==> src/rtl/rpn_eval.sv <==
`default_nettype none
// ============================================================================
// Module   : rpn_eval
// Purpose  : Reverse-Polish expression evaluator. Takes one ASCII character
//            per handshake from the infix-to-RPN stage, keeps a signed operand
//            stack, and on '=' prints the result as decimal ASCII followed by
//            a line feed. Error conditions print "E\n" instead.
// Revision : 1.0 - initial release
// ----------------------------------------------------------------------------
// Ports
//   CLK       in   clock, all state on the rising edge
//   RST       in   synchronous active-high reset
//   IN_STB    in   upstream character valid
//   IN_CHAR   in   [7:0] upstream ASCII character
//   IN_ACK    out  one-cycle pulse, character consumed
//   OUT_STB   out  result character valid
//   OUT_CHAR  out  [7:0] result ASCII character
//   OUT_ACK   in   downstream has taken OUT_CHAR
//   ERR       out  sticky expression-error flag
//   DEPTH     out  [3:0] operand-stack occupancy
// Parameters
//   STACK_DEPTH  operand-stack entries (DEPTH is 4 bits, so at most 15)
//   W            operand width, two's complement; decimal output covers W<=16
// ============================================================================
module rpn_eval #(
    parameter int STACK_DEPTH = 8,
    parameter int W           = 16
) (
    input  logic       CLK,
    input  logic       RST,
    input  logic       IN_STB,
    input  logic [7:0] IN_CHAR,
    output logic       IN_ACK,
    output logic       OUT_STB,
    output logic [7:0] OUT_CHAR,
    input  logic       OUT_ACK,
    output logic       ERR,
    output logic [3:0] DEPTH
);

    localparam int AW    = (STACK_DEPTH > 1) ? $clog2(STACK_DEPTH) : 1;
    localparam int CW    = $clog2(W + 1);
    localparam int MW    = 17;  // magnitude of the most negative value needs one extra bit
    localparam int BUF_N = 8;   // '-' + five digits + LF fits in seven slots

    typedef enum logic [2:0] {
        ST_IDLE = 3'd0,
        ST_ACK  = 3'd1,
        ST_EXEC = 3'd2,
        ST_CONV = 3'd3,
        ST_EMIT = 3'd4,
        ST_WAIT = 3'd5
    } state_t;

    // ------------------------------------------------------------------
    // State
    // ------------------------------------------------------------------
    state_t         state_q, state_d;
    logic [7:0]     char_q, char_d;
    logic [W-1:0]   stk_q [STACK_DEPTH];
    logic [W-1:0]   stk_d [STACK_DEPTH];
    logic [3:0]     depth_q, depth_d;
    logic           err_q, err_d;

    // divider: quo_q starts as the dividend magnitude and shifts out MSB first
    logic [W-1:0]   quo_q, quo_d;
    logic [W-1:0]   rem_q, rem_d;
    logic [W-1:0]   dvs_q, dvs_d;
    logic           neg_q, neg_d;
    logic [CW-1:0]  cnt_q, cnt_d;

    // binary-to-decimal conversion
    logic [MW-1:0]  mag_q, mag_d;
    logic [2:0]     pidx_q, pidx_d;
    logic [3:0]     dig_q, dig_d;
    logic           started_q, started_d;

    // emission buffer
    logic [7:0]     buf_q [BUF_N];
    logic [7:0]     buf_d [BUF_N];
    logic [2:0]     len_q, len_d;
    logic [2:0]     idx_q, idx_d;

    // ------------------------------------------------------------------
    // Character decode and stack access
    // ------------------------------------------------------------------
    logic           w_is_digit, w_is_arith, w_is_div, w_is_eq;
    logic [AW-1:0]  w_top_idx, w_nxt_idx, w_push_idx;
    logic [W-1:0]   w_top, w_nxt, w_arith;
    logic [W-1:0]   w_a_mag, w_b_mag;
    logic [MW-1:0]  w_top_ext;

    assign w_is_digit = (char_q >= 8'h30) && (char_q <= 8'h39);
    assign w_is_arith = (char_q == 8'h2B) || (char_q == 8'h2D) || (char_q == 8'h2A);
    assign w_is_div   = (char_q == 8'h2F);
    assign w_is_eq    = (char_q == 8'h3D);

    // indices are only used when the occupancy makes them valid
    assign w_top_idx  = AW'(depth_q - 4'd1);
    assign w_nxt_idx  = AW'(depth_q - 4'd2);
    assign w_push_idx = AW'(depth_q);

    assign w_top = stk_q[w_top_idx];
    assign w_nxt = stk_q[w_nxt_idx];

    always_comb begin
        w_arith = w_nxt * w_top;
        if (char_q == 8'h2B) begin
            w_arith = w_nxt + w_top;
        end else if (char_q == 8'h2D) begin
            w_arith = w_nxt - w_top;
        end
    end

    // unsigned magnitudes; the most negative value maps to 2^(W-1), which
    // still fits unsigned in W bits
    assign w_a_mag   = w_nxt[W-1] ? (~w_nxt + 1'b1) : w_nxt;
    assign w_b_mag   = w_top[W-1] ? (~w_top + 1'b1) : w_top;
    assign w_top_ext = {{(MW - W){w_top[W-1]}}, w_top};

    // ------------------------------------------------------------------
    // Restoring-division step
    // ------------------------------------------------------------------
    logic [W:0]     w_rsh;
    logic           w_ge;
    logic [W-1:0]   w_rem_nx, w_quo_nx, w_quo_res;

    assign w_rsh     = {rem_q, quo_q[W-1]};
    assign w_ge      = (w_rsh >= {1'b0, dvs_q});
    // when w_ge holds the difference is below the divisor, so W bits suffice
    assign w_rem_nx  = w_ge ? (w_rsh[W-1:0] - dvs_q) : w_rsh[W-1:0];
    assign w_quo_nx  = {quo_q[W-2:0], w_ge};
    assign w_quo_res = neg_q ? (~w_quo_nx + 1'b1) : w_quo_nx;

    // ------------------------------------------------------------------
    // Decimal weights
    // ------------------------------------------------------------------
    function automatic logic [MW-1:0] pow10(input logic [2:0] sel);
        case (sel)
            3'd0:    return 17'd10000;
            3'd1:    return 17'd1000;
            3'd2:    return 17'd100;
            3'd3:    return 17'd10;
            default: return 17'd1;
        endcase
    endfunction

    logic [MW-1:0]  w_pow;
    assign w_pow = pow10(pidx_q);

    // ------------------------------------------------------------------
    // Next-state and output logic
    // ------------------------------------------------------------------
    always_comb begin
        state_d   = state_q;
        char_d    = char_q;
        stk_d     = stk_q;
        depth_d   = depth_q;
        err_d     = err_q;
        quo_d     = quo_q;
        rem_d     = rem_q;
        dvs_d     = dvs_q;
        neg_d     = neg_q;
        cnt_d     = cnt_q;
        mag_d     = mag_q;
        pidx_d    = pidx_q;
        dig_d     = dig_q;
        started_d = started_q;
        buf_d     = buf_q;
        len_d     = len_q;
        idx_d     = idx_q;
        IN_ACK    = 1'b0;
        OUT_STB   = 1'b0;
        OUT_CHAR  = 8'h00;

        unique case (state_q)
            ST_IDLE: begin
                if (IN_STB) begin
                    char_d  = IN_CHAR;
                    state_d = ST_ACK;
                end
            end

            ST_ACK: begin
                IN_ACK  = 1'b1;
                state_d = ST_IDLE;
                if (w_is_eq) begin
                    idx_d = 3'd0;
                    if (err_q || (depth_q != 4'd1)) begin
                        buf_d[0] = 8'h45;
                        buf_d[1] = 8'h0A;
                        len_d    = 3'd2;
                        state_d  = ST_EMIT;
                    end else begin
                        pidx_d    = 3'd0;
                        dig_d     = 4'd0;
                        started_d = 1'b0;
                        if (w_top[W-1]) begin
                            buf_d[0] = 8'h2D;
                            len_d    = 3'd1;
                            mag_d    = ~w_top_ext + 17'd1;
                        end else begin
                            len_d    = 3'd0;
                            mag_d    = w_top_ext;
                        end
                        state_d = ST_CONV;
                    end
                end else if (!err_q) begin
                    if (w_is_digit) begin
                        if (depth_q == 4'(STACK_DEPTH)) begin
                            err_d = 1'b1;
                        end else begin
                            stk_d[w_push_idx] = {{(W - 4){1'b0}}, char_q[3:0]};
                            depth_d           = depth_q + 4'd1;
                        end
                    end else if (w_is_arith || w_is_div) begin
                        if (depth_q < 4'd2) begin
                            err_d = 1'b1;
                        end else if (w_is_arith) begin
                            stk_d[w_nxt_idx] = w_arith;
                            depth_d          = depth_q - 4'd1;
                        end else if (w_top == '0) begin
                            err_d = 1'b1;
                        end else begin
                            quo_d   = w_a_mag;
                            rem_d   = '0;
                            dvs_d   = w_b_mag;
                            neg_d   = w_nxt[W-1] ^ w_top[W-1];
                            cnt_d   = '0;
                            state_d = ST_EXEC;
                        end
                    end
                end
            end

            ST_EXEC: begin
                quo_d = w_quo_nx;
                rem_d = w_rem_nx;
                cnt_d = cnt_q + 1'b1;
                if (cnt_q == CW'(W - 1)) begin
                    stk_d[w_nxt_idx] = w_quo_res;
                    depth_d          = depth_q - 4'd1;
                    cnt_d            = '0;
                    state_d          = ST_IDLE;
                end
            end

            ST_CONV: begin
                if (pidx_q == 3'd5) begin
                    buf_d[len_q] = 8'h0A;
                    len_d        = len_q + 3'd1;
                    state_d      = ST_EMIT;
                end else if (mag_q >= w_pow) begin
                    mag_d = mag_q - w_pow;
                    dig_d = dig_q + 4'd1;
                end else begin
                    // leading zeros are dropped, but the units digit always prints
                    if ((dig_q != 4'd0) || started_q || (pidx_q == 3'd4)) begin
                        buf_d[len_q] = 8'h30 + {4'h0, dig_q};
                        len_d        = len_q + 3'd1;
                        started_d    = 1'b1;
                    end
                    dig_d  = 4'd0;
                    pidx_d = pidx_q + 3'd1;
                end
            end

            ST_EMIT: begin
                OUT_STB  = 1'b1;
                OUT_CHAR = buf_q[idx_q];
                if (OUT_ACK) begin
                    state_d = ST_WAIT;
                    if (idx_q == (len_q - 3'd1)) begin
                        depth_d = 4'd0;
                        err_d   = 1'b0;
                    end
                end
            end

            ST_WAIT: begin
                // one cycle with OUT_STB low between characters
                if (idx_q == (len_q - 3'd1)) begin
                    state_d = ST_IDLE;
                end else begin
                    idx_d   = idx_q + 3'd1;
                    state_d = ST_EMIT;
                end
            end

            default: state_d = ST_IDLE;
        endcase
    end

    // ------------------------------------------------------------------
    // Registers
    // ------------------------------------------------------------------
    always_ff @(posedge CLK) begin
        if (RST) begin
            state_q   <= ST_IDLE;
            char_q    <= 8'h00;
            depth_q   <= 4'd0;
            err_q     <= 1'b0;
            quo_q     <= '0;
            rem_q     <= '0;
            dvs_q     <= '0;
            neg_q     <= 1'b0;
            cnt_q     <= '0;
            mag_q     <= '0;
            pidx_q    <= 3'd0;
            dig_q     <= 4'd0;
            started_q <= 1'b0;
            len_q     <= 3'd0;
            idx_q     <= 3'd0;
        end else begin
            state_q   <= state_d;
            char_q    <= char_d;
            depth_q   <= depth_d;
            err_q     <= err_d;
            quo_q     <= quo_d;
            rem_q     <= rem_d;
            dvs_q     <= dvs_d;
            neg_q     <= neg_d;
            cnt_q     <= cnt_d;
            mag_q     <= mag_d;
            pidx_q    <= pidx_d;
            dig_q     <= dig_d;
            started_q <= started_d;
            len_q     <= len_d;
            idx_q     <= idx_d;
        end
    end

    // storage arrays carry no reset; occupancy and length gate every read
    always_ff @(posedge CLK) begin
        stk_q <= stk_d;
        buf_q <= buf_d;
    end

    assign ERR   = err_q;
    assign DEPTH = depth_q;

endmodule
`default_nettype wire

==> config.mk <==
export PLATFORM = ihp-sg13g2
export DESIGN_NAME = rpn_eval
export DESIGN_NICKNAME = d
export VERILOG_FILES = /design/src/rtl/rpn_eval.sv
export SDC_FILE = /design/constraint.sdc
export NUM_CORES = 1
export LEC_CHECK = 0
export BUFFER_PORTS_ARGS = -buffer_cell sg13g2_buf_4
export CAP_MARGIN = 15
export CORE_MARGIN = 24
export CORE_UTILIZATION = 45
export CTS_CLUSTER_SIZE = 6
export DETAILED_ROUTE_END_ITERATION = 8
export HOLD_SLACK_MARGIN = 0.12
export PLACE_DENSITY = 0.59
export SLEW_MARGIN = 20
export SYNTH_ARGS = -nofsm -noshare
export SYNTH_HDL_FRONTEND = slang
export SYNTH_SLANG_ARGS = --single-unit
==> constraint.sdc <==
create_clock -name CLK -period 5.1 [get_ports CLK]
set_clock_uncertainty 0.05 [all_clocks]
set_input_delay 0.255 -clock CLK [delete_from_list [all_inputs] [get_ports CLK]]
set_output_delay 0.255 -clock CLK [all_outputs]
set_load 0.02 [all_outputs]
==> ihp-sg13g2_excerpts/config.mk <==
# Some lines of ihp-sg13g2/config.mk
# A value set with ?= is a default, which the design's own settings replace.
export DONT_USE_CELLS += \
sg13g2_lgcp_1 \
sg13g2_sighold \
sg13g2_slgcp_1 \
sg13g2_dfrbp_2
export IO_PLACER_V ?= Metal2
export IO_PLACER_H ?= Metal3
export CORE_MARGIN ?= 17.5
export PLACE_DENSITY ?= 0.65
export MIN_ROUTING_LAYER    ?= Metal2
export MAX_ROUTING_LAYER    ?= Metal5
==> ihp-sg13g2_excerpts/tech.lef <==
# Some lines of ihp-sg13g2/lef/sg13g2_tech.lef
LAYER Metal1
  TYPE ROUTING ;
  DIRECTION HORIZONTAL ;
  PITCH 0.42 ;
  WIDTH 0.16 ;
END Metal1
LAYER Metal2
  TYPE ROUTING ;
  DIRECTION VERTICAL ;
  PITCH 0.48 ;
  WIDTH 0.20 ;
END Metal2
LAYER Metal3
  TYPE ROUTING ;
  DIRECTION HORIZONTAL ;
  PITCH 0.42 ;
  WIDTH 0.20 ;
END Metal3
LAYER Metal4
  TYPE ROUTING ;
  DIRECTION VERTICAL ;
  PITCH 0.48 ;
  WIDTH 0.20 ;
END Metal4
LAYER Metal5
  TYPE ROUTING ;
  DIRECTION HORIZONTAL ;
  PITCH 0.42 ;
  WIDTH 0.20 ;
END Metal5
# Some lines of ihp-sg13g2/lef/sg13g2_stdcell.lef
SITE CoreSite
  CLASS CORE ;
  SIZE 0.48 BY 3.78 ;
END CoreSite
==> ihp-sg13g2_excerpts/setRC.tcl <==
# Some lines of ihp-sg13g2/setRC.tcl
# Resistance in kohm and capacitance in pF, per um of wire. Final timing uses extracted values instead.
set_layer_rc -layer Metal2 -resistance 2.53519E-03 -capacitance 1.69121E-04
set_layer_rc -layer Metal3 -resistance 1.54329E-03 -capacitance 1.82832E-04
set_layer_rc -layer Metal4 -resistance 6.31424E-04 -capacitance 1.66454E-04
set_layer_rc -layer Metal5 -resistance 6.84051E-04 -capacitance 8.57431E-05
set_wire_rc -signal -resistance 2.07259E-03 -capacitance 1.73072E-04
set_wire_rc -clock -resistance 2.48603E-03 -capacitance 1.44812E-04
==> ihp-sg13g2_excerpts/cells.lib <==
/* An excerpt, not the whole library; the values are those that the flow read. It holds, for a
   selection of cell families, the type with the most total area after synthesis of run 1. Some
   cells of the worst setup path after layout of run 1 are included. Some of that path's arcs have
   their delay table, with only the index points near the path's slews and loads. Where several
   tables fit an arc's edges, the slowest sets its delay; tables that set no delay on this path are
   left out. Further tables are examples, with their first few index points only. Other cells,
   attributes and tables are omitted. */
/* ihp-sg13g2/lib/sg13g2_stdcell_typ_1p20V_25C.lib */
library (sg13g2_stdcell_typ_1p20V_25C) {
  delay_model : table_lookup;
  capacitive_load_unit (1,pf);
  leakage_power_unit : "1pW";
  time_unit : "1ns";
  voltage_unit : "1V";
  nom_temperature : 25;
  nom_voltage : 1.2;
  operating_conditions (sg13g2_stdcell_typ_1p20V_25C) {
    process : 1;
    temperature : 25;
    voltage : 1.2;
  }
  power_lut_template (POWER_7x7ds1) {
    variable_1 : input_transition_time;
    variable_2 : total_output_net_capacitance;
  }
  lu_table_template (TIMING_DELAY_7x7ds1) {
    variable_1 : input_net_transition;
    variable_2 : total_output_net_capacitance;
  }
  power_lut_template (passive_POWER_7x1ds1) {
    variable_1 : input_transition_time;
  }
  cell (sg13g2_a21oi_1) {
    area : 9.072;
    pin (Y) {
      direction : "output";
      function : "!((A1*A2)+B1)";
      max_capacitance : 0.3;
      timing () {
        related_pin : "B1";
        timing_sense : negative_unate;
        timing_type : combinational;
        when : "(A1 * !A2)";
        cell_fall (TIMING_DELAY_7x7ds1) {
          index_1 ("0.174, 0.3294, 0.6408");
          index_2 ("0.001, 0.0234");
          values ( \
            "0.0556424, 0.155019", \
            "0.0705636, 0.206756", \
            "0.0902977, 0.282609" \
          );
        }
      }
    }
    pin (A1) {
      direction : "input";
      capacitance : 0.00301392;
      rise_capacitance : 0.00298592;
      fall_capacitance : 0.00304192;
    }
    pin (A2) {
      direction : "input";
      capacitance : 0.00304949;
      rise_capacitance : 0.00309582;
      fall_capacitance : 0.00300316;
    }
    pin (B1) {
      direction : "input";
      capacitance : 0.00287829;
      rise_capacitance : 0.0029488;
      fall_capacitance : 0.00280779;
    }
  }
  cell (sg13g2_dfrbpq_1) {
    area : 48.9888;
    cell_leakage_power : 510.516;
    pin (Q) {
      direction : "output";
      function : "IQ";
      max_capacitance : 0.3;
    }
    pin (CLK) {
      direction : "input";
      capacitance : 0.00276968;
      rise_capacitance : 0.00296935;
      fall_capacitance : 0.00253673;
      internal_power () {
        rise_power (passive_POWER_7x1ds1) {
          index_1 ("0.0186, 0.0966, 0.174");
          values ( \
            "0.0110468, 0.0106605, 0.0106869" \
          );
        }
      }
    }
    pin (D) {
      direction : "input";
      capacitance : 0.00141962;
      rise_capacitance : 0.00140953;
      fall_capacitance : 0.00142972;
    }
    pin (RESET_B) {
      direction : "input";
      capacitance : 0.00508666;
      rise_capacitance : 0.00509659;
      fall_capacitance : 0.00507838;
    }
    ff (IQ,IQN) {
      clear : "RESET_B'";
      clocked_on : "CLK";
      next_state : "D";
    }
  }
  cell (sg13g2_mux2_1) {
    area : 18.144;
    pin (X) {
      direction : "output";
      function : "(!S*A0)+(S*A1)";
      max_capacitance : 0.3;
      timing () {
        related_pin : "S";
        timing_sense : negative_unate;
        timing_type : combinational;
        when : "(A0 * !A1)";
        cell_rise (TIMING_DELAY_7x7ds1) {
          index_1 ("0.0186, 0.0966, 0.174");
          index_2 ("0.001, 0.0234");
          values ( \
            "0.115562, 0.184804", \
            "0.148863, 0.218209", \
            "0.169573, 0.238893" \
          );
        }
      }
    }
    pin (A0) {
      direction : "input";
      capacitance : 0.00278055;
      rise_capacitance : 0.00282301;
      fall_capacitance : 0.00273808;
    }
    pin (A1) {
      direction : "input";
      capacitance : 0.00288461;
      rise_capacitance : 0.0029269;
      fall_capacitance : 0.00284232;
    }
    pin (S) {
      direction : "input";
      capacitance : 0.00505031;
      rise_capacitance : 0.00509659;
      fall_capacitance : 0.00500403;
    }
  }
  cell (sg13g2_nand2_1) {
    area : 7.2576;
    cell_leakage_power : 81.2456;
    pin (Y) {
      direction : "output";
      function : "!(A*B)";
      max_capacitance : 0.3;
    }
    pin (A) {
      direction : "input";
      capacitance : 0.00288593;
      rise_capacitance : 0.00292764;
      fall_capacitance : 0.00284422;
    }
    pin (B) {
      direction : "input";
      capacitance : 0.00297812;
      rise_capacitance : 0.00309603;
      fall_capacitance : 0.0028602;
    }
  }
  cell (sg13g2_nand4_1) {
    area : 10.8864;
    pin (Y) {
      direction : "output";
      function : "!(A*B*C*D)";
      max_capacitance : 0.3;
      timing () {
        related_pin : "D";
        timing_sense : negative_unate;
        timing_type : combinational;
        cell_fall (TIMING_DELAY_7x7ds1) {
          index_1 ("0.0186, 0.0966, 0.174");
          index_2 ("0.001, 0.0234");
          values ( \
            "0.0829563, 0.26089", \
            "0.108794, 0.289985", \
            "0.1265, 0.313436" \
          );
        }
      }
    }
    pin (A) {
      direction : "input";
      capacitance : 0.00287103;
      rise_capacitance : 0.00290247;
      fall_capacitance : 0.00283958;
    }
    pin (B) {
      direction : "input";
      capacitance : 0.00301034;
      rise_capacitance : 0.00310698;
      fall_capacitance : 0.00291369;
    }
    pin (C) {
      direction : "input";
      capacitance : 0.00302907;
      rise_capacitance : 0.00313842;
      fall_capacitance : 0.00291972;
    }
    pin (D) {
      direction : "input";
      capacitance : 0.00299934;
      rise_capacitance : 0.00312127;
      fall_capacitance : 0.00287742;
    }
  }
  cell (sg13g2_or4_1) {
    area : 14.5152;
    pin (X) {
      direction : "output";
      function : "(A+B+C+D)";
      max_capacitance : 0.3;
      timing () {
        related_pin : "A";
        timing_sense : positive_unate;
        timing_type : combinational;
        cell_fall (TIMING_DELAY_7x7ds1) {
          index_1 ("0.0186, 0.0966");
          index_2 ("0.001, 0.0234");
          values ( \
            "0.186325, 0.273292", \
            "0.21251, 0.299456" \
          );
        }
      }
    }
    pin (A) {
      direction : "input";
      capacitance : 0.00258785;
      rise_capacitance : 0.00260102;
      fall_capacitance : 0.00257468;
    }
    pin (B) {
      direction : "input";
      capacitance : 0.00249715;
      rise_capacitance : 0.00253225;
      fall_capacitance : 0.00246206;
    }
    pin (C) {
      direction : "input";
      capacitance : 0.00246439;
      rise_capacitance : 0.00251537;
      fall_capacitance : 0.00241342;
    }
    pin (D) {
      direction : "input";
      capacitance : 0.00238229;
      rise_capacitance : 0.00248657;
      fall_capacitance : 0.00227801;
    }
  }
  cell (sg13g2_xnor2_1) {
    area : 14.5152;
    cell_leakage_power : 194.767;
    pin (Y) {
      direction : "output";
      function : "!(A^B)";
      max_capacitance : 0.3;
      internal_power () {
        related_pin : "B";
        rise_power (POWER_7x7ds1) {
          index_1 ("0.0186, 0.0966");
          index_2 ("0.001, 0.0234");
          values ( \
            "0.00795466, 0.0079216", \
            "0.00761747, 0.00777512" \
          );
        }
      }
    }
    pin (A) {
      direction : "input";
      capacitance : 0.00562179;
      rise_capacitance : 0.00565498;
      fall_capacitance : 0.0055886;
    }
    pin (B) {
      direction : "input";
      capacitance : 0.00508831;
      rise_capacitance : 0.00510961;
      fall_capacitance : 0.00506701;
    }
  }
  cell (sg13g2_xor2_1) {
    area : 14.5152;
    pin (X) {
      direction : "output";
      function : "(A^B)";
      max_capacitance : 0.3;
      timing () {
        related_pin : "A";
        timing_sense : positive_unate;
        timing_type : combinational;
        when : "!B";
        cell_fall (TIMING_DELAY_7x7ds1) {
          index_1 ("0.0966, 0.174");
          index_2 ("0.001, 0.0234");
          values ( \
            "0.116582, 0.179129", \
            "0.136023, 0.200303" \
          );
        }
      }
    }
    pin (A) {
      direction : "input";
      capacitance : 0.00574527;
      rise_capacitance : 0.00581365;
      fall_capacitance : 0.00567688;
    }
    pin (B) {
      direction : "input";
      capacitance : 0.00513561;
      rise_capacitance : 0.00521677;
      fall_capacitance : 0.00505445;
    }
  }
}
Cells and area after synthesis of run 1, for the excerpt's cell types
{ "synth_cells_by_type": {"columns": ["cell", "count", "total_area_um2"], "rows": [
  ["dfrbpq_1", 293, 14353.7],
  ["xnor2_1", 246, 3570.7],
  ["nand2_1", 475, 3447.4],
  ["a21oi_1", 259, 2349.6],
  ["xor2_1", 72, 1045.1],
  ["mux2_1", 30, 544.3],
  ["nand4_1", 25, 272.2],
  ["or4_1", 7, 101.6],
  ["other types (33)", 2261, 22524.1],
  ["total", 3668, 48208.8]
]} }

Cell delays on the worst setup path of the routed design of run 1
Extracted parasitics: loads include the wires, and delays are computed at the effective capacitance, not at the whole load.
{ "layout_launch": {"path_kind": "register to register", "launch_clk_at_ns": 0.2899} }
{ "layout_arcs": {"columns": ["cell", "pins", "edges", "wire_delay_in_ns", "in_slew_ns", "output_load_pF", "arc_delay_ns", "out_arrival_ns"], "rows": [
  ["dfrbpq_2", "CLK->Q", "rise->rise", 0.0000, 0.0241, 0.0358, 0.2243, 0.5142],
  ["buf_1", "A->X", "rise->rise", 0.0005, 0.0830, 0.0388, 0.1858, 0.7005],
  ["or3_2", "C->X", "rise->rise", 0.0001, 0.1632, 0.0333, 0.1833, 0.8840],
  ["nand2_2", "A->Y", "rise->fall", 0.0006, 0.0811, 0.0447, 0.1552, 1.0398],
  ["buf_1", "A->X", "fall->fall", 0.0008, 0.1657, 0.0289, 0.1735, 1.2141],
  ["a21oi_1", "A1->Y", "fall->rise", 0.0001, 0.0966, 0.0612, 0.4288, 1.6431],
  ["a21oi_1", "B1->Y", "rise->fall", 0.0020, 0.5189, 0.0229, 0.2486, 1.8936],
  ["xnor2_1", "B->Y", "fall->fall", 0.0006, 0.1921, 0.0125, 0.1771, 2.0713],
  ["xor2_1", "A->X", "fall->fall", 0.0001, 0.1094, 0.0031, 0.1258, 2.1972],
  ["buf_2", "A->X", "fall->fall", 0.0000, 0.0638, 0.0248, 0.1140, 2.3113],
  ["o21ai_1", "A1->Y", "fall->rise", 0.0006, 0.0505, 0.0133, 0.1654, 2.4773],
  ["a22oi_1", "B2->Y", "rise->fall", 0.0003, 0.1778, 0.0181, 0.1762, 2.6538],
  ["[... 4 more ...]", null, null, null, null, null, null, null],
  ["a21o_1", "A1->X", "rise->rise", 0.0001, 0.1752, 0.0039, 0.1516, 3.4206],
  ["mux2_1", "A1->X", "rise->rise", 0.0000, 0.0360, 0.0076, 0.1028, 3.5235],
  ["nand4_1", "D->Y", "rise->fall", 0.0001, 0.0474, 0.0081, 0.1494, 3.6729],
  ["a21o_1", "A2->X", "fall->fall", 0.0001, 0.1246, 0.0050, 0.1512, 3.8242],
  ["or4_1", "A->X", "fall->fall", 0.0000, 0.0333, 0.0041, 0.2031, 4.0274],
  ["buf_4", "A->X", "fall->fall", 0.0000, 0.0446, 0.0336, 0.0969, 4.1243],
  ["mux2_1", "S->X", "fall->rise", 0.0017, 0.0398, 0.0061, 0.1403, 4.2664],
  ["nor2_1", "B->Y", "rise->fall", 0.0001, 0.0444, 0.0106, 0.0545, 4.3210],
  ["nor4_2", "B->Y", "fall->rise", 0.0002, 0.0929, 0.0348, 0.3336, 4.6548],
  ["buf_8", "A->X", "rise->rise", 0.0022, 0.3404, 0.0477, 0.1753, 4.8322],
  ["a22oi_1", "A2->Y", "rise->fall", 0.0019, 0.0488, 0.0049, 0.0770, 4.9112],
  ["o21ai_1", "A2->Y", "fall->rise", 0.0000, 0.1177, 0.0030, 0.1084, 5.0196]
]} }
{ "layout_path_end": {"arrival_time_ns": 5.0196, "required_time_ns": 5.2052, "path_slack_ns": 0.1856} }

==> out/results.ini, run 1 <==
[setup_path]
crit_type = register to register
cp_slowest_cell = a21oi_1
startpoint = DEPTH[2]
reg2reg_from = DEPTH[2]
crit_fanout = 8
cp.required_ns = 5.21
crit_arrival_ns = 5.02
start_kind = register
cpPeakStageDelay_ns = 0.43
end_kind = register

[global_route]
grt_pass1_wl_um = 184600
grt_pass1_vias = 25190
grt_usage_pct = 11.28
grt_overflow = 0
grt_start_max_net_pins = 9
antenna_found_initial = 0

[worst_hold_path]
hold_path_class = register to register
worstHoldStart = buf_q[63]

[placement]
io_buffer_count = 26
place_hpwl_um = 101600
place_ws_ns = -0.3637
place_congestion = 0.5527

[timing]
worst_pin_slew_ns = 0.9394
min_period_over_period_pct = 96.36
slew_headroom_pct = 62.54
period_needed_ns = 4.914
timing.final.ws_setup_ns = 0.1856
hold_violations = 0
slew_viol_final = 0
hold_slack_ns = 0.2169
fmax_mhz = 203.5
setup_viol = 0
drv_fanout = 0

[route]
drt_iter0_markers = 2057
detail_route.wl_per_cell_um = 31.90
wl_metal4_um = 8878
antenna_left = 0
first_pass_iters = 7
num_vias = 26720
drcViolationCount = 0
vias_per_cell = 6.689
wl_metal2_um = 60640
metal3_length_um = 57620
routed_wl_um = 127400

[cells_and_area]
areaGrowthSynthToFinish_pct = 9.829
layout_common_cells = nand2_1 (473), o21ai_1 (358), buf_1 (346), nor2_1 (303), tiehi (293)
antenna_cells = 0
final_util_pct = 50.42
drive_gt1_share_pct = 5.682
layout_commonest_cell = nand2_1
layout.nets = 4001
fillers = 6310

[floorplanning]
core_mm2 = 0.1050
io_pins = 27
die_w_um = 375.3
n_tap_cell = 0
die_h_um = 375.3
fp.dieArea_mm2 = 0.1409
row_count = 85
start_util_pct = 45.91

[outcome]
run_status = finished clean

[synth]
yosysSeqAreaShare_pct = 29.77
yosysWarningCount = 1
ys_seq_elements = 293
synthDistinctLibCells = 41
syn_avg_cell_area_um2 = 13.15
synth.cell_area_mm2 = 0.04822
postSynthCellCount = 3668

[cts]
clock_sinks = 293
clkTransAtPathRegs_ns = 0.02
clk_latency_ns = 0.30
clockRootBuffer = buf_16
htree_levels = 3
clock_path_buffers = 3
cts_tree = built
numCtsBuffers = 58

[power_and_ir_drop]
ir_drop_uv = 8410
p_per_area_mw_per_mm2 = 209.3
power.leakage_uw = 3.474
p_total_uw = 11080

[job]
max-cap-violations = 0

synthesized netlist by cell type (all sizes together):
master	n	area (um2)
mux2	30	544.3
nor4	42	479.0
and2	96	870.9
nor3	79	760.2
or2	43	390.1
a221oi	89	1292
a21o	76	965.3
nand4	25	272.2
or3	14	177.8
xnor2	246	3571
and4	6	87.09
o21ai	358	3248
nand3b	14	177.8
nand2b	72	658.6
a21oi	265	2437
or4	8	117.9
dfrbpq	293	14350
a22oi	188	2040
mux4	53	2019
nor2b	58	529.8
tiehi	1	7.258
buf	475	4249
nand3	108	979.8
inv	130	707.6
nand2	485	3556
nor2	309	2253
and3	33	419.1
xor2	72	1045
worst max-delay path: cells and delay by family (launching register included):
| kind | cells | cell delay [ns] |
|---|---|---|
| compound gates | 10 | 1.83 |
| xor+xnor | 3 | 0.50 |
| buf+inv | 5 | 0.75 |
| flops | 1 | 0.22 |
| mux | 2 | 0.24 |
| simple gates | 7 | 1.17 |
layout make-up:
cell class | count | area, um2 | area share [%]
multi-input combinational | 2769 | 29060 | 54.88
clock buffer | 65 | 2948 | 5.568
inverter | 130 | 709.4 | 1.340
sequential | 293 | 14360 | 27.12
timing repair buffer | 444 | 3747 | 7.075
clock inverter | 1 | 5.443 | 0.01028
tie | 293 | 2126 | 4.016
flip-flops by register name, summed over array words and instances (netlist names):
| name | cells |
|---|---|
| ERR | 1 |
| len_q | 3 |
| rem_q | 16 |
| mag_q | 17 |
| buf_q | 64 |
| state_q | 3 |
| dvs_q | 16 |
| quo_q | 16 |
| dig_q | 4 |
| started_q | 1 |
| pidx_q | 3 |
| stk_q | 128 |
| idx_q | 3 |
| DEPTH | 4 |
| cnt_q | 5 |
| char_q | 8 |
| neg_q | 1 |
through the flow:
stage / setup TNS, ns / instance area [um2] / instances
after floorplan: 0 / 50340 / 3960
after global placement: -2.746 / 49110 / 3860
after detailed placement: -2.862 / 49110 / 3860
after CTS: 0 / 52290 / 3944
after global routing: -0.1470 / 52960 / 3995
final: 0 / 52960 / 3995
worst paths after layout:
| path | end | slack [ns] | cells past startpoint |
|---|---|---|---|
| max reg2reg | stk_q[127] | 0.19 | 27 |
| min reg2reg | buf_q[63] | 0.22 | 1 |
| max | stk_q[127] | 0.19 | 27 |
| min | buf_q[63] | 0.22 | 1 |
cells by family (layout without fill, tap and decap cells):
group | after synthesis | in the layout | synth area share, %
compound gates | 976 | 976 | 20.70
xor+xnor | 318 | 318 | 9.575
buf+inv | 605 | 640 | 10.28
flops | 293 | 293 | 29.77
mux | 83 | 83 | 5.318
other cells | 1 | 293 | 0.01505
simple gates | 1392 | 1392 | 24.33
routing by layer:
| metal | vias to the layer above | share of wire, % | GRT usage [%] |
|---|---|---|---|
| Metal2 | 12560 | 48 | 26.43 |
| Metal3 | 1020 | 45 | 18.73 |
| Metal4 | 23 | 7.0 | 0.7113 |
| Metal1 | 13120 | - | - |
| Metal5 | - | 0.23 | 0.03353 |
report_power, final:
group	switching (uW)	total, uW	internal [uW]
Sequential	100	3470	3370
Clock	839	2690	1850
Combinational	3170	4920	1750
timing repair:
item,in CTS,in global routing
endpoints found under the setup margin,8,61
hold buffers,9,0
pin swaps,7,45
gates resized for setup,2,63
setup buffers,9,51
cloned,0,0
endpoints found under the hold margin,13,0
Power figures use the tool's default switching activity.
==> run 2: changes to the inputs <==
--- a/config.mk
+++ b/config.mk
@@ -12,7 +12,7 @@
 export CTS_CLUSTER_SIZE = 6
 export DETAILED_ROUTE_END_ITERATION = 8
 export HOLD_SLACK_MARGIN = 0.12
-export PLACE_DENSITY = 0.59
+export PLACE_DENSITY = 0.63
 export SLEW_MARGIN = 20
 export SYNTH_ARGS = -nofsm -noshare
 export SYNTH_HDL_FRONTEND = slang
==> out/results.ini, run 2 (same netlist as run 1, synthesis figures left out) <==
[cells_and_area]
top_register = stk_q
layout.nets = 3979  ; -0.55%
drive_gt1_share_pct = 5.412  ; -0.27 points
largest_reg_flops = 128  ; unchanged
reg_top3 = stk_q x128, buf_q x64, mag_q x17
postLayoutCellArea_mm2 = 0.05274  ; -0.41%
areaGrowthSynthToFinish_pct = 9.378
antenna_cells = 0  ; unchanged
fillers = 6324  ; +0.22%
layout_commonest_cell = nand2_1
layout_common_cells = nand2_1 (473), o21ai_1 (358), buf_1 (325), nor2_1 (300)
final_util_pct = 50.21  ; -0.21 points

[route]
wl_metal4_um = 9818  ; +11%
detail_route.wl_per_cell_um = 31.37  ; -1.7%
drt_iter0_markers = 1939  ; -5.7%
routed_wl_um = 124600  ; -2.2%
num_vias = 26900  ; +0.66%
drcViolationCount = 0  ; unchanged
metal3_length_um = 56340  ; -2.2%
first_pass_iters = 5  ; -2
antenna_left = 0  ; unchanged
wl_metal2_um = 57930  ; -4.5%
vias_per_cell = 6.771  ; +1.2%

[setup_path]
crit_type = register to register
crit_arrival_ns = 4.95  ; -0.07 ns
cp.required_ns = 5.20  ; about the same
path_buf_inv = 5  ; unchanged
crit_fanout = 8  ; unchanged
start_kind = register
cp_slowest_cell = nor3_1
cpPeakStageDelay_ns = 0.38  ; -0.05 ns
reg2reg_slack_ns = 0.26  ; +0.07 ns
crit_cells = 28  ; +3.7%
reg2reg_from = DEPTH[1]
reg2reg_depth = 28  ; +3.7%
rr_endpoint = stk_q[95]
end_kind = register
crit_family = simple AND/OR/NAND/NOR gates

[job]
max-cap-violations = 0  ; unchanged

[cts]
clock_sinks = 293  ; unchanged
htree_levels = 3  ; unchanged
clock_path_buffers = 3  ; unchanged
clockRootBuffer = buf_16
numCtsBuffers = 58  ; unchanged
cts_tree = built
clkTransAtPathRegs_ns = 0.02  ; about the same
clk_latency_ns = 0.29  ; about the same

[timing]
fmax_mhz = 206.4  ; +1.4%
hold_violations = 0  ; unchanged
setup_viol = 0  ; unchanged
timing.final.ws_setup_ns = 0.2551  ; +0.06953 ns
slew_headroom_pct = 67.85  ; +5.3 points
period_needed_ns = 4.845  ; -0.06953 ns
slew_viol_final = 0  ; unchanged
worst_pin_slew_ns = 0.8060  ; -0.1333 ns
min_period_over_period_pct = 95.00  ; -1.4 points
drv_fanout = 0  ; unchanged

[floorplanning]
fp.dieArea_mm2 = 0.1409  ; unchanged
start_util_pct = 45.91  ; unchanged
die_w_um = 375.3  ; unchanged
core_mm2 = 0.1050  ; unchanged
row_count = 85  ; unchanged
die_h_um = 375.3  ; unchanged
n_tap_cell = 0  ; unchanged
io_pins = 27  ; unchanged

[power_and_ir_drop]
clkPwrFrac_pct = 24.3  ; about the same
switching_share_pct = 36.74  ; -0.32 points
seq_power_share_pct = 31.6  ; +0.3 points
power_switching_uw = 4045  ; -1.5%
ir_drop_uv = 6487  ; -23%
power.leakage_uw = 3.485  ; +0.30%
p_int_uw = 6962  ; -0.14%
comb_power_share_pct = 44.1  ; -0.3 points
p_per_area_mw_per_mm2 = 208.8  ; -0.24%

[global_route]
use_metal3_pct = 18.45  ; -0.28 points
grt_use_metal4_pct = 0.5068  ; -0.20 points
top_usage_layer = Metal2
antenna_found_initial = 0  ; unchanged
grt_usage_pct = 11.04  ; -0.25 points
globalRoutemetal2Util_pct = 25.80  ; -0.64 points
grt_pass1_vias = 25120  ; -0.24%
grt_start_max_net_pins = 9  ; unchanged
grt_pass1_wl_um = 182100  ; -1.4%
grt_overflow = 0  ; unchanged

[placement]
place_area_mm2 = 0.04901  ; -0.20%
io_buffer_count = 26  ; unchanged
place_ws_ns = 0.1323  ; +0.4960 ns
place_hpwl_um = 99660  ; -1.9%
place_congestion = 0.5790  ; +4.8%

[worst_hold_path]
worstHoldStart = buf_q[47]
holdPathStages = 1  ; unchanged
hold_path_class = register to register
hold_end = buf_q[47]

[outcome]
run_status = finished clean

==> run 2: worst max path at each step <==
stage,start,end,slack [ns]
after global routing,DEPTH[1],stk_q[95],-0.03
after global placement,DEPTH[1],stk_q[94],0.14
after CTS,DEPTH[1],stk_q[95],0.09
after floorplan,DEPTH[0],stk_q[13],1.09
after detailed placement,DEPTH[1],stk_q[95],0.13
final,DEPTH[1],stk_q[95],0.26
==> run 2: cell type report <==
type | count | area (um2) | share of cell area (%)
timing repair buffer | 422 | 3567 | 6.764
multi-input combinational | 2769 | 29030 | 55.04
sequential | 293 | 14350 | 27.22
clock inverter | 1 | 5.443 | 0.01032
tie | 293 | 2126 | 4.032
inverter | 130 | 707.6 | 1.342
clock buffer | 65 | 2948 | 5.591
==> run 2: routing by layer <==
layer | share of wire, % | up-vias
Metal5 | 0.42 | -
Metal3 | 45 | 1223
Metal1 | - | 13100
Metal2 | 46 | 12540
Metal4 | 7.9 | 47
==> run 2: power by group through the flow <==
stage | registers, uW | clock network, uW | logic (uW)
6_report | 3480 | 2670 | 4860
5_1_grt | 3490 | 2770 | 5210
4_1_cts | 3480 | 2680 | 4560
3_5_place_dp | 3500 | 0 | 4530
3_3_place_gp | 3500 | 0 | 4510
2_1_floorplan | 3450 | 0 | 3350
==> run 2: what timing repair did <==
item	4_1_cts	5_1_grt
setup endpoints to repair	0	40
hold endpoints to repair	11	0
hold buffers	9	0
gates resized for setup	0	46
setup buffers	0	50
==> run 2: per-stage QoR <==
stage               cells  total power [uW]  setup TNS (ns)  hold WS, ns
global placement     3848              8010               0       0.2139
floorplan            3960              6801               0       0.2041
global route         3973             11470         -0.1970       0.2301
detailed placement   3848              8034               0       0.2155
finish               3973             11010               0       0.2181
CTS                  3923             10720               0       0.2220
==> run 2: worst reg2reg max path: cells and delay by family (launching register included) <==
| family | cells | stage delay (ns) |
|---|---|---|
| AND/OR/NAND/NOR | 11 | 2.01 |
| AO/OA/AOI/OAI | 11 | 1.33 |
| buffers and inverters | 5 | 0.95 |
| flip-flops | 1 | 0.22 |
| multiplexers | 1 | 0.15 |
==> run 3: changes to the inputs <==
--- a/config.mk
+++ b/config.mk
@@ -12,6 +12,7 @@
 export CTS_CLUSTER_SIZE = 6
 export DETAILED_ROUTE_END_ITERATION = 8
 export HOLD_SLACK_MARGIN = 0.12
+export MAX_ROUTING_LAYER = Metal4
 export PLACE_DENSITY = 0.63
 export SLEW_MARGIN = 20
 export SYNTH_ARGS = -nofsm -noshare
==> out/results.ini, run 3 (same netlist as run 1, synthesis figures left out) <==
[placement]
place_area_mm2 = 0.04901  ; unchanged
io_buffer_count = 26  ; unchanged
place_congestion = 0.7238  ; +25%
place_hpwl_um = 99660  ; unchanged

[global_route]
grt_start_max_net_pins = 9  ; unchanged
grt_overflow = 0  ; unchanged
grt_pass1_vias = 25240  ; +0.47%
grt_pass1_wl_um = 182200  ; about the same
antenna_found_initial = 0  ; unchanged
grt_usage_pct = 15.24  ; +4.2 points

[floorplanning]
core_mm2 = 0.1050  ; unchanged
start_util_pct = 45.91  ; unchanged
row_count = 85  ; unchanged
fp.dieArea_mm2 = 0.1409  ; unchanged
die_w_um = 375.3  ; unchanged
io_pins = 27  ; unchanged
die_h_um = 375.3  ; unchanged
n_tap_cell = 0  ; unchanged

[route]
vias_per_cell = 6.745  ; -0.37%
wl_metal2_um = 58130  ; +0.35%
drt_iter0_markers = 2013  ; +3.8%
routed_wl_um = 124700  ; about the same
metal3_length_um = 56940  ; +1.1%
num_vias = 26790  ; -0.40%
antenna_left = 0  ; unchanged
wl_metal4_um = 9628  ; -1.9%
first_pass_iters = 5  ; unchanged
drcViolationCount = 0  ; unchanged
detail_route.wl_per_cell_um = 31.39  ; about the same

[timing]
min_period_over_period_pct = 94.16  ; -0.83 points
drv_fanout = 0  ; unchanged
worst_pin_slew_ns = 0.8239  ; +0.01791 ns
slew_viol_final = 0  ; unchanged
period_needed_ns = 4.802  ; -0.04258 ns
rsz0062_at_grt = true
fmax_mhz = 208.2  ; +0.89%
hold_violations = 0  ; unchanged
slew_headroom_pct = 67.14  ; -0.71 points
setup_viol = 0  ; unchanged

[setup_path]
crit_fanout = 8  ; unchanged
start_kind = register
end_kind = register
crit_arrival_ns = 4.91  ; -0.04 ns
reg2reg_slack_ns = 0.30  ; +0.04 ns
crit_type = register to register
cp.required_ns = 5.20  ; about the same

[cts]
clock_sinks = 293  ; unchanged
cts_tree = built
clk_latency_ns = 0.29  ; about the same
numCtsBuffers = 58  ; unchanged
clkTransAtPathRegs_ns = 0.02  ; about the same
clock_path_buffers = 3  ; unchanged
clockRootBuffer = buf_16
htree_levels = 3  ; unchanged

[cells_and_area]
drive_gt1_share_pct = 5.363  ; -0.049 points
multi_input_area_mm2 = 0.02902  ; about the same
largest_reg_flops = 128  ; unchanged
layout_commonest_cell = nand2_1
top_register = stk_q
regArea_mm2 = 0.01435  ; unchanged
layout.nets = 3978  ; -0.025%
antenna_cells = 0  ; unchanged
fillers = 6325  ; +0.016%
areaGrowthSynthToFinish_pct = 9.347  ; about the same
reg_top3 = stk_q x128, buf_q x64, mag_q x17
layout_common_cells = nand2_1 (473), o21ai_1 (358), buf_1 (325), nor2_1 (300)
postLayoutCellArea_mm2 = 0.05272  ; about the same
final_util_pct = 50.20  ; about the same

[power_and_ir_drop]
p_per_area_mw_per_mm2 = 208.6  ; about the same
seq_power_share_pct = 31.7  ; about the same
p_total_uw = 11000  ; -0.11%
power.leakage_uw = 3.486  ; about the same
clkPwrFrac_pct = 24.3  ; about the same
ir_drop_uv = 6498  ; +0.17%
comb_power_share_pct = 44.1  ; about the same
p_int_uw = 6953  ; -0.13%
switching_share_pct = 36.75  ; about the same
power_switching_uw = 4042  ; about the same

[outcome]
run_status = finished clean

[worst_hold_path]
hold_path_class = register to register

[job]
max-cap-violations = 0  ; unchanged

[run 3: timing repair]
item / 4_1_cts / 5_1_grt
hold buffers: 9 / 0
setup buffers: 0 / 49
resized for setup: 0 / 45
hold endpoints to repair: 11 / 0
setup endpoints to repair: 0 / 40
[run 3: area by class of cell]
type	instances	share of cell area, %
sequential	293	27.22
timing repair buffer	421	6.749
tie	293	4.033
multi-input combinational	2769	55.05
clock inverter	1	0.01032
clock buffer	65	5.592
inverter	130	1.342
[run 3: worst max-delay path: stages, from the launching register on]
cell and delay [ns]:
dfrbpq_1 0.28, buf_2 0.18, or3_1 0.19, nand2_2 0.14, buf_1 0.18, a21oi_1 0.39
buf_1 0.35, or2_1 0.19, xnor2_1 0.11, xnor2_1 0.23, xnor2_1 0.15, xnor2_1 0.21
xnor2_1 0.20, xnor2_1 0.19, o21ai_1 0.16, a21o_1 0.14, a21oi_1 0.06, nor4_1 0.14
buf_1 0.11, xnor2_1 0.09, buf_2 0.12, buf_1 0.09, mux2_1 0.11, nor2_1 0.06
nor4_1 0.16, buf_4 0.19, a22oi_1 0.09, o21ai_1 0.12
[run 3: routing by layer]
layer	vias to the layer above	share of wire, %	track usage (%)
Metal3	1161	46	18.55
Metal2	12540	47	25.86
Metal5	-	0	-
Metal1	13100	-	-
Metal4	0	7.7	0.4742
[run 3: power groups by stage]
stage	sequential (uW)	clock, uW	combinational, uW
2_1_floorplan	3450	0	3350
3_3_place_gp	3500	0	4510
3_5_place_dp	3500	0	4530
4_1_cts	3480	2680	4560
5_1_grt	3490	2770	5190
6_report	3480	2670	4850
[run 3: through the flow]
step / instances / hold WS, ns / setup slack (ns) / setup TNS (ns)
after global placement: 3848 / 0.2139 / 0.1417 / 0
after floorplan: 3960 / 0.2041 / 1.092 / 0
after detailed placement: 3848 / 0.2155 / 0.1323 / 0
after global routing: 3972 / 0.2301 / -0.05825 / -0.5481
final: 3972 / 0.2195 / 0.2977 / 0
after CTS: 3923 / 0.2220 / 0.08558 / 0
[run 3: path summary, 6_finish.rpt]
| kind | to | cells past startpoint | startpoint |
|---|---|---|---|
| hold / removal | buf_q[47] | 1 | buf_q[47] |
| setup reg to reg | stk_q[95] | 27 | DEPTH[2] |
| setup / recovery | stk_q[95] | 27 | DEPTH[2] |
| hold reg to reg | buf_q[47] | 1 | buf_q[47] |
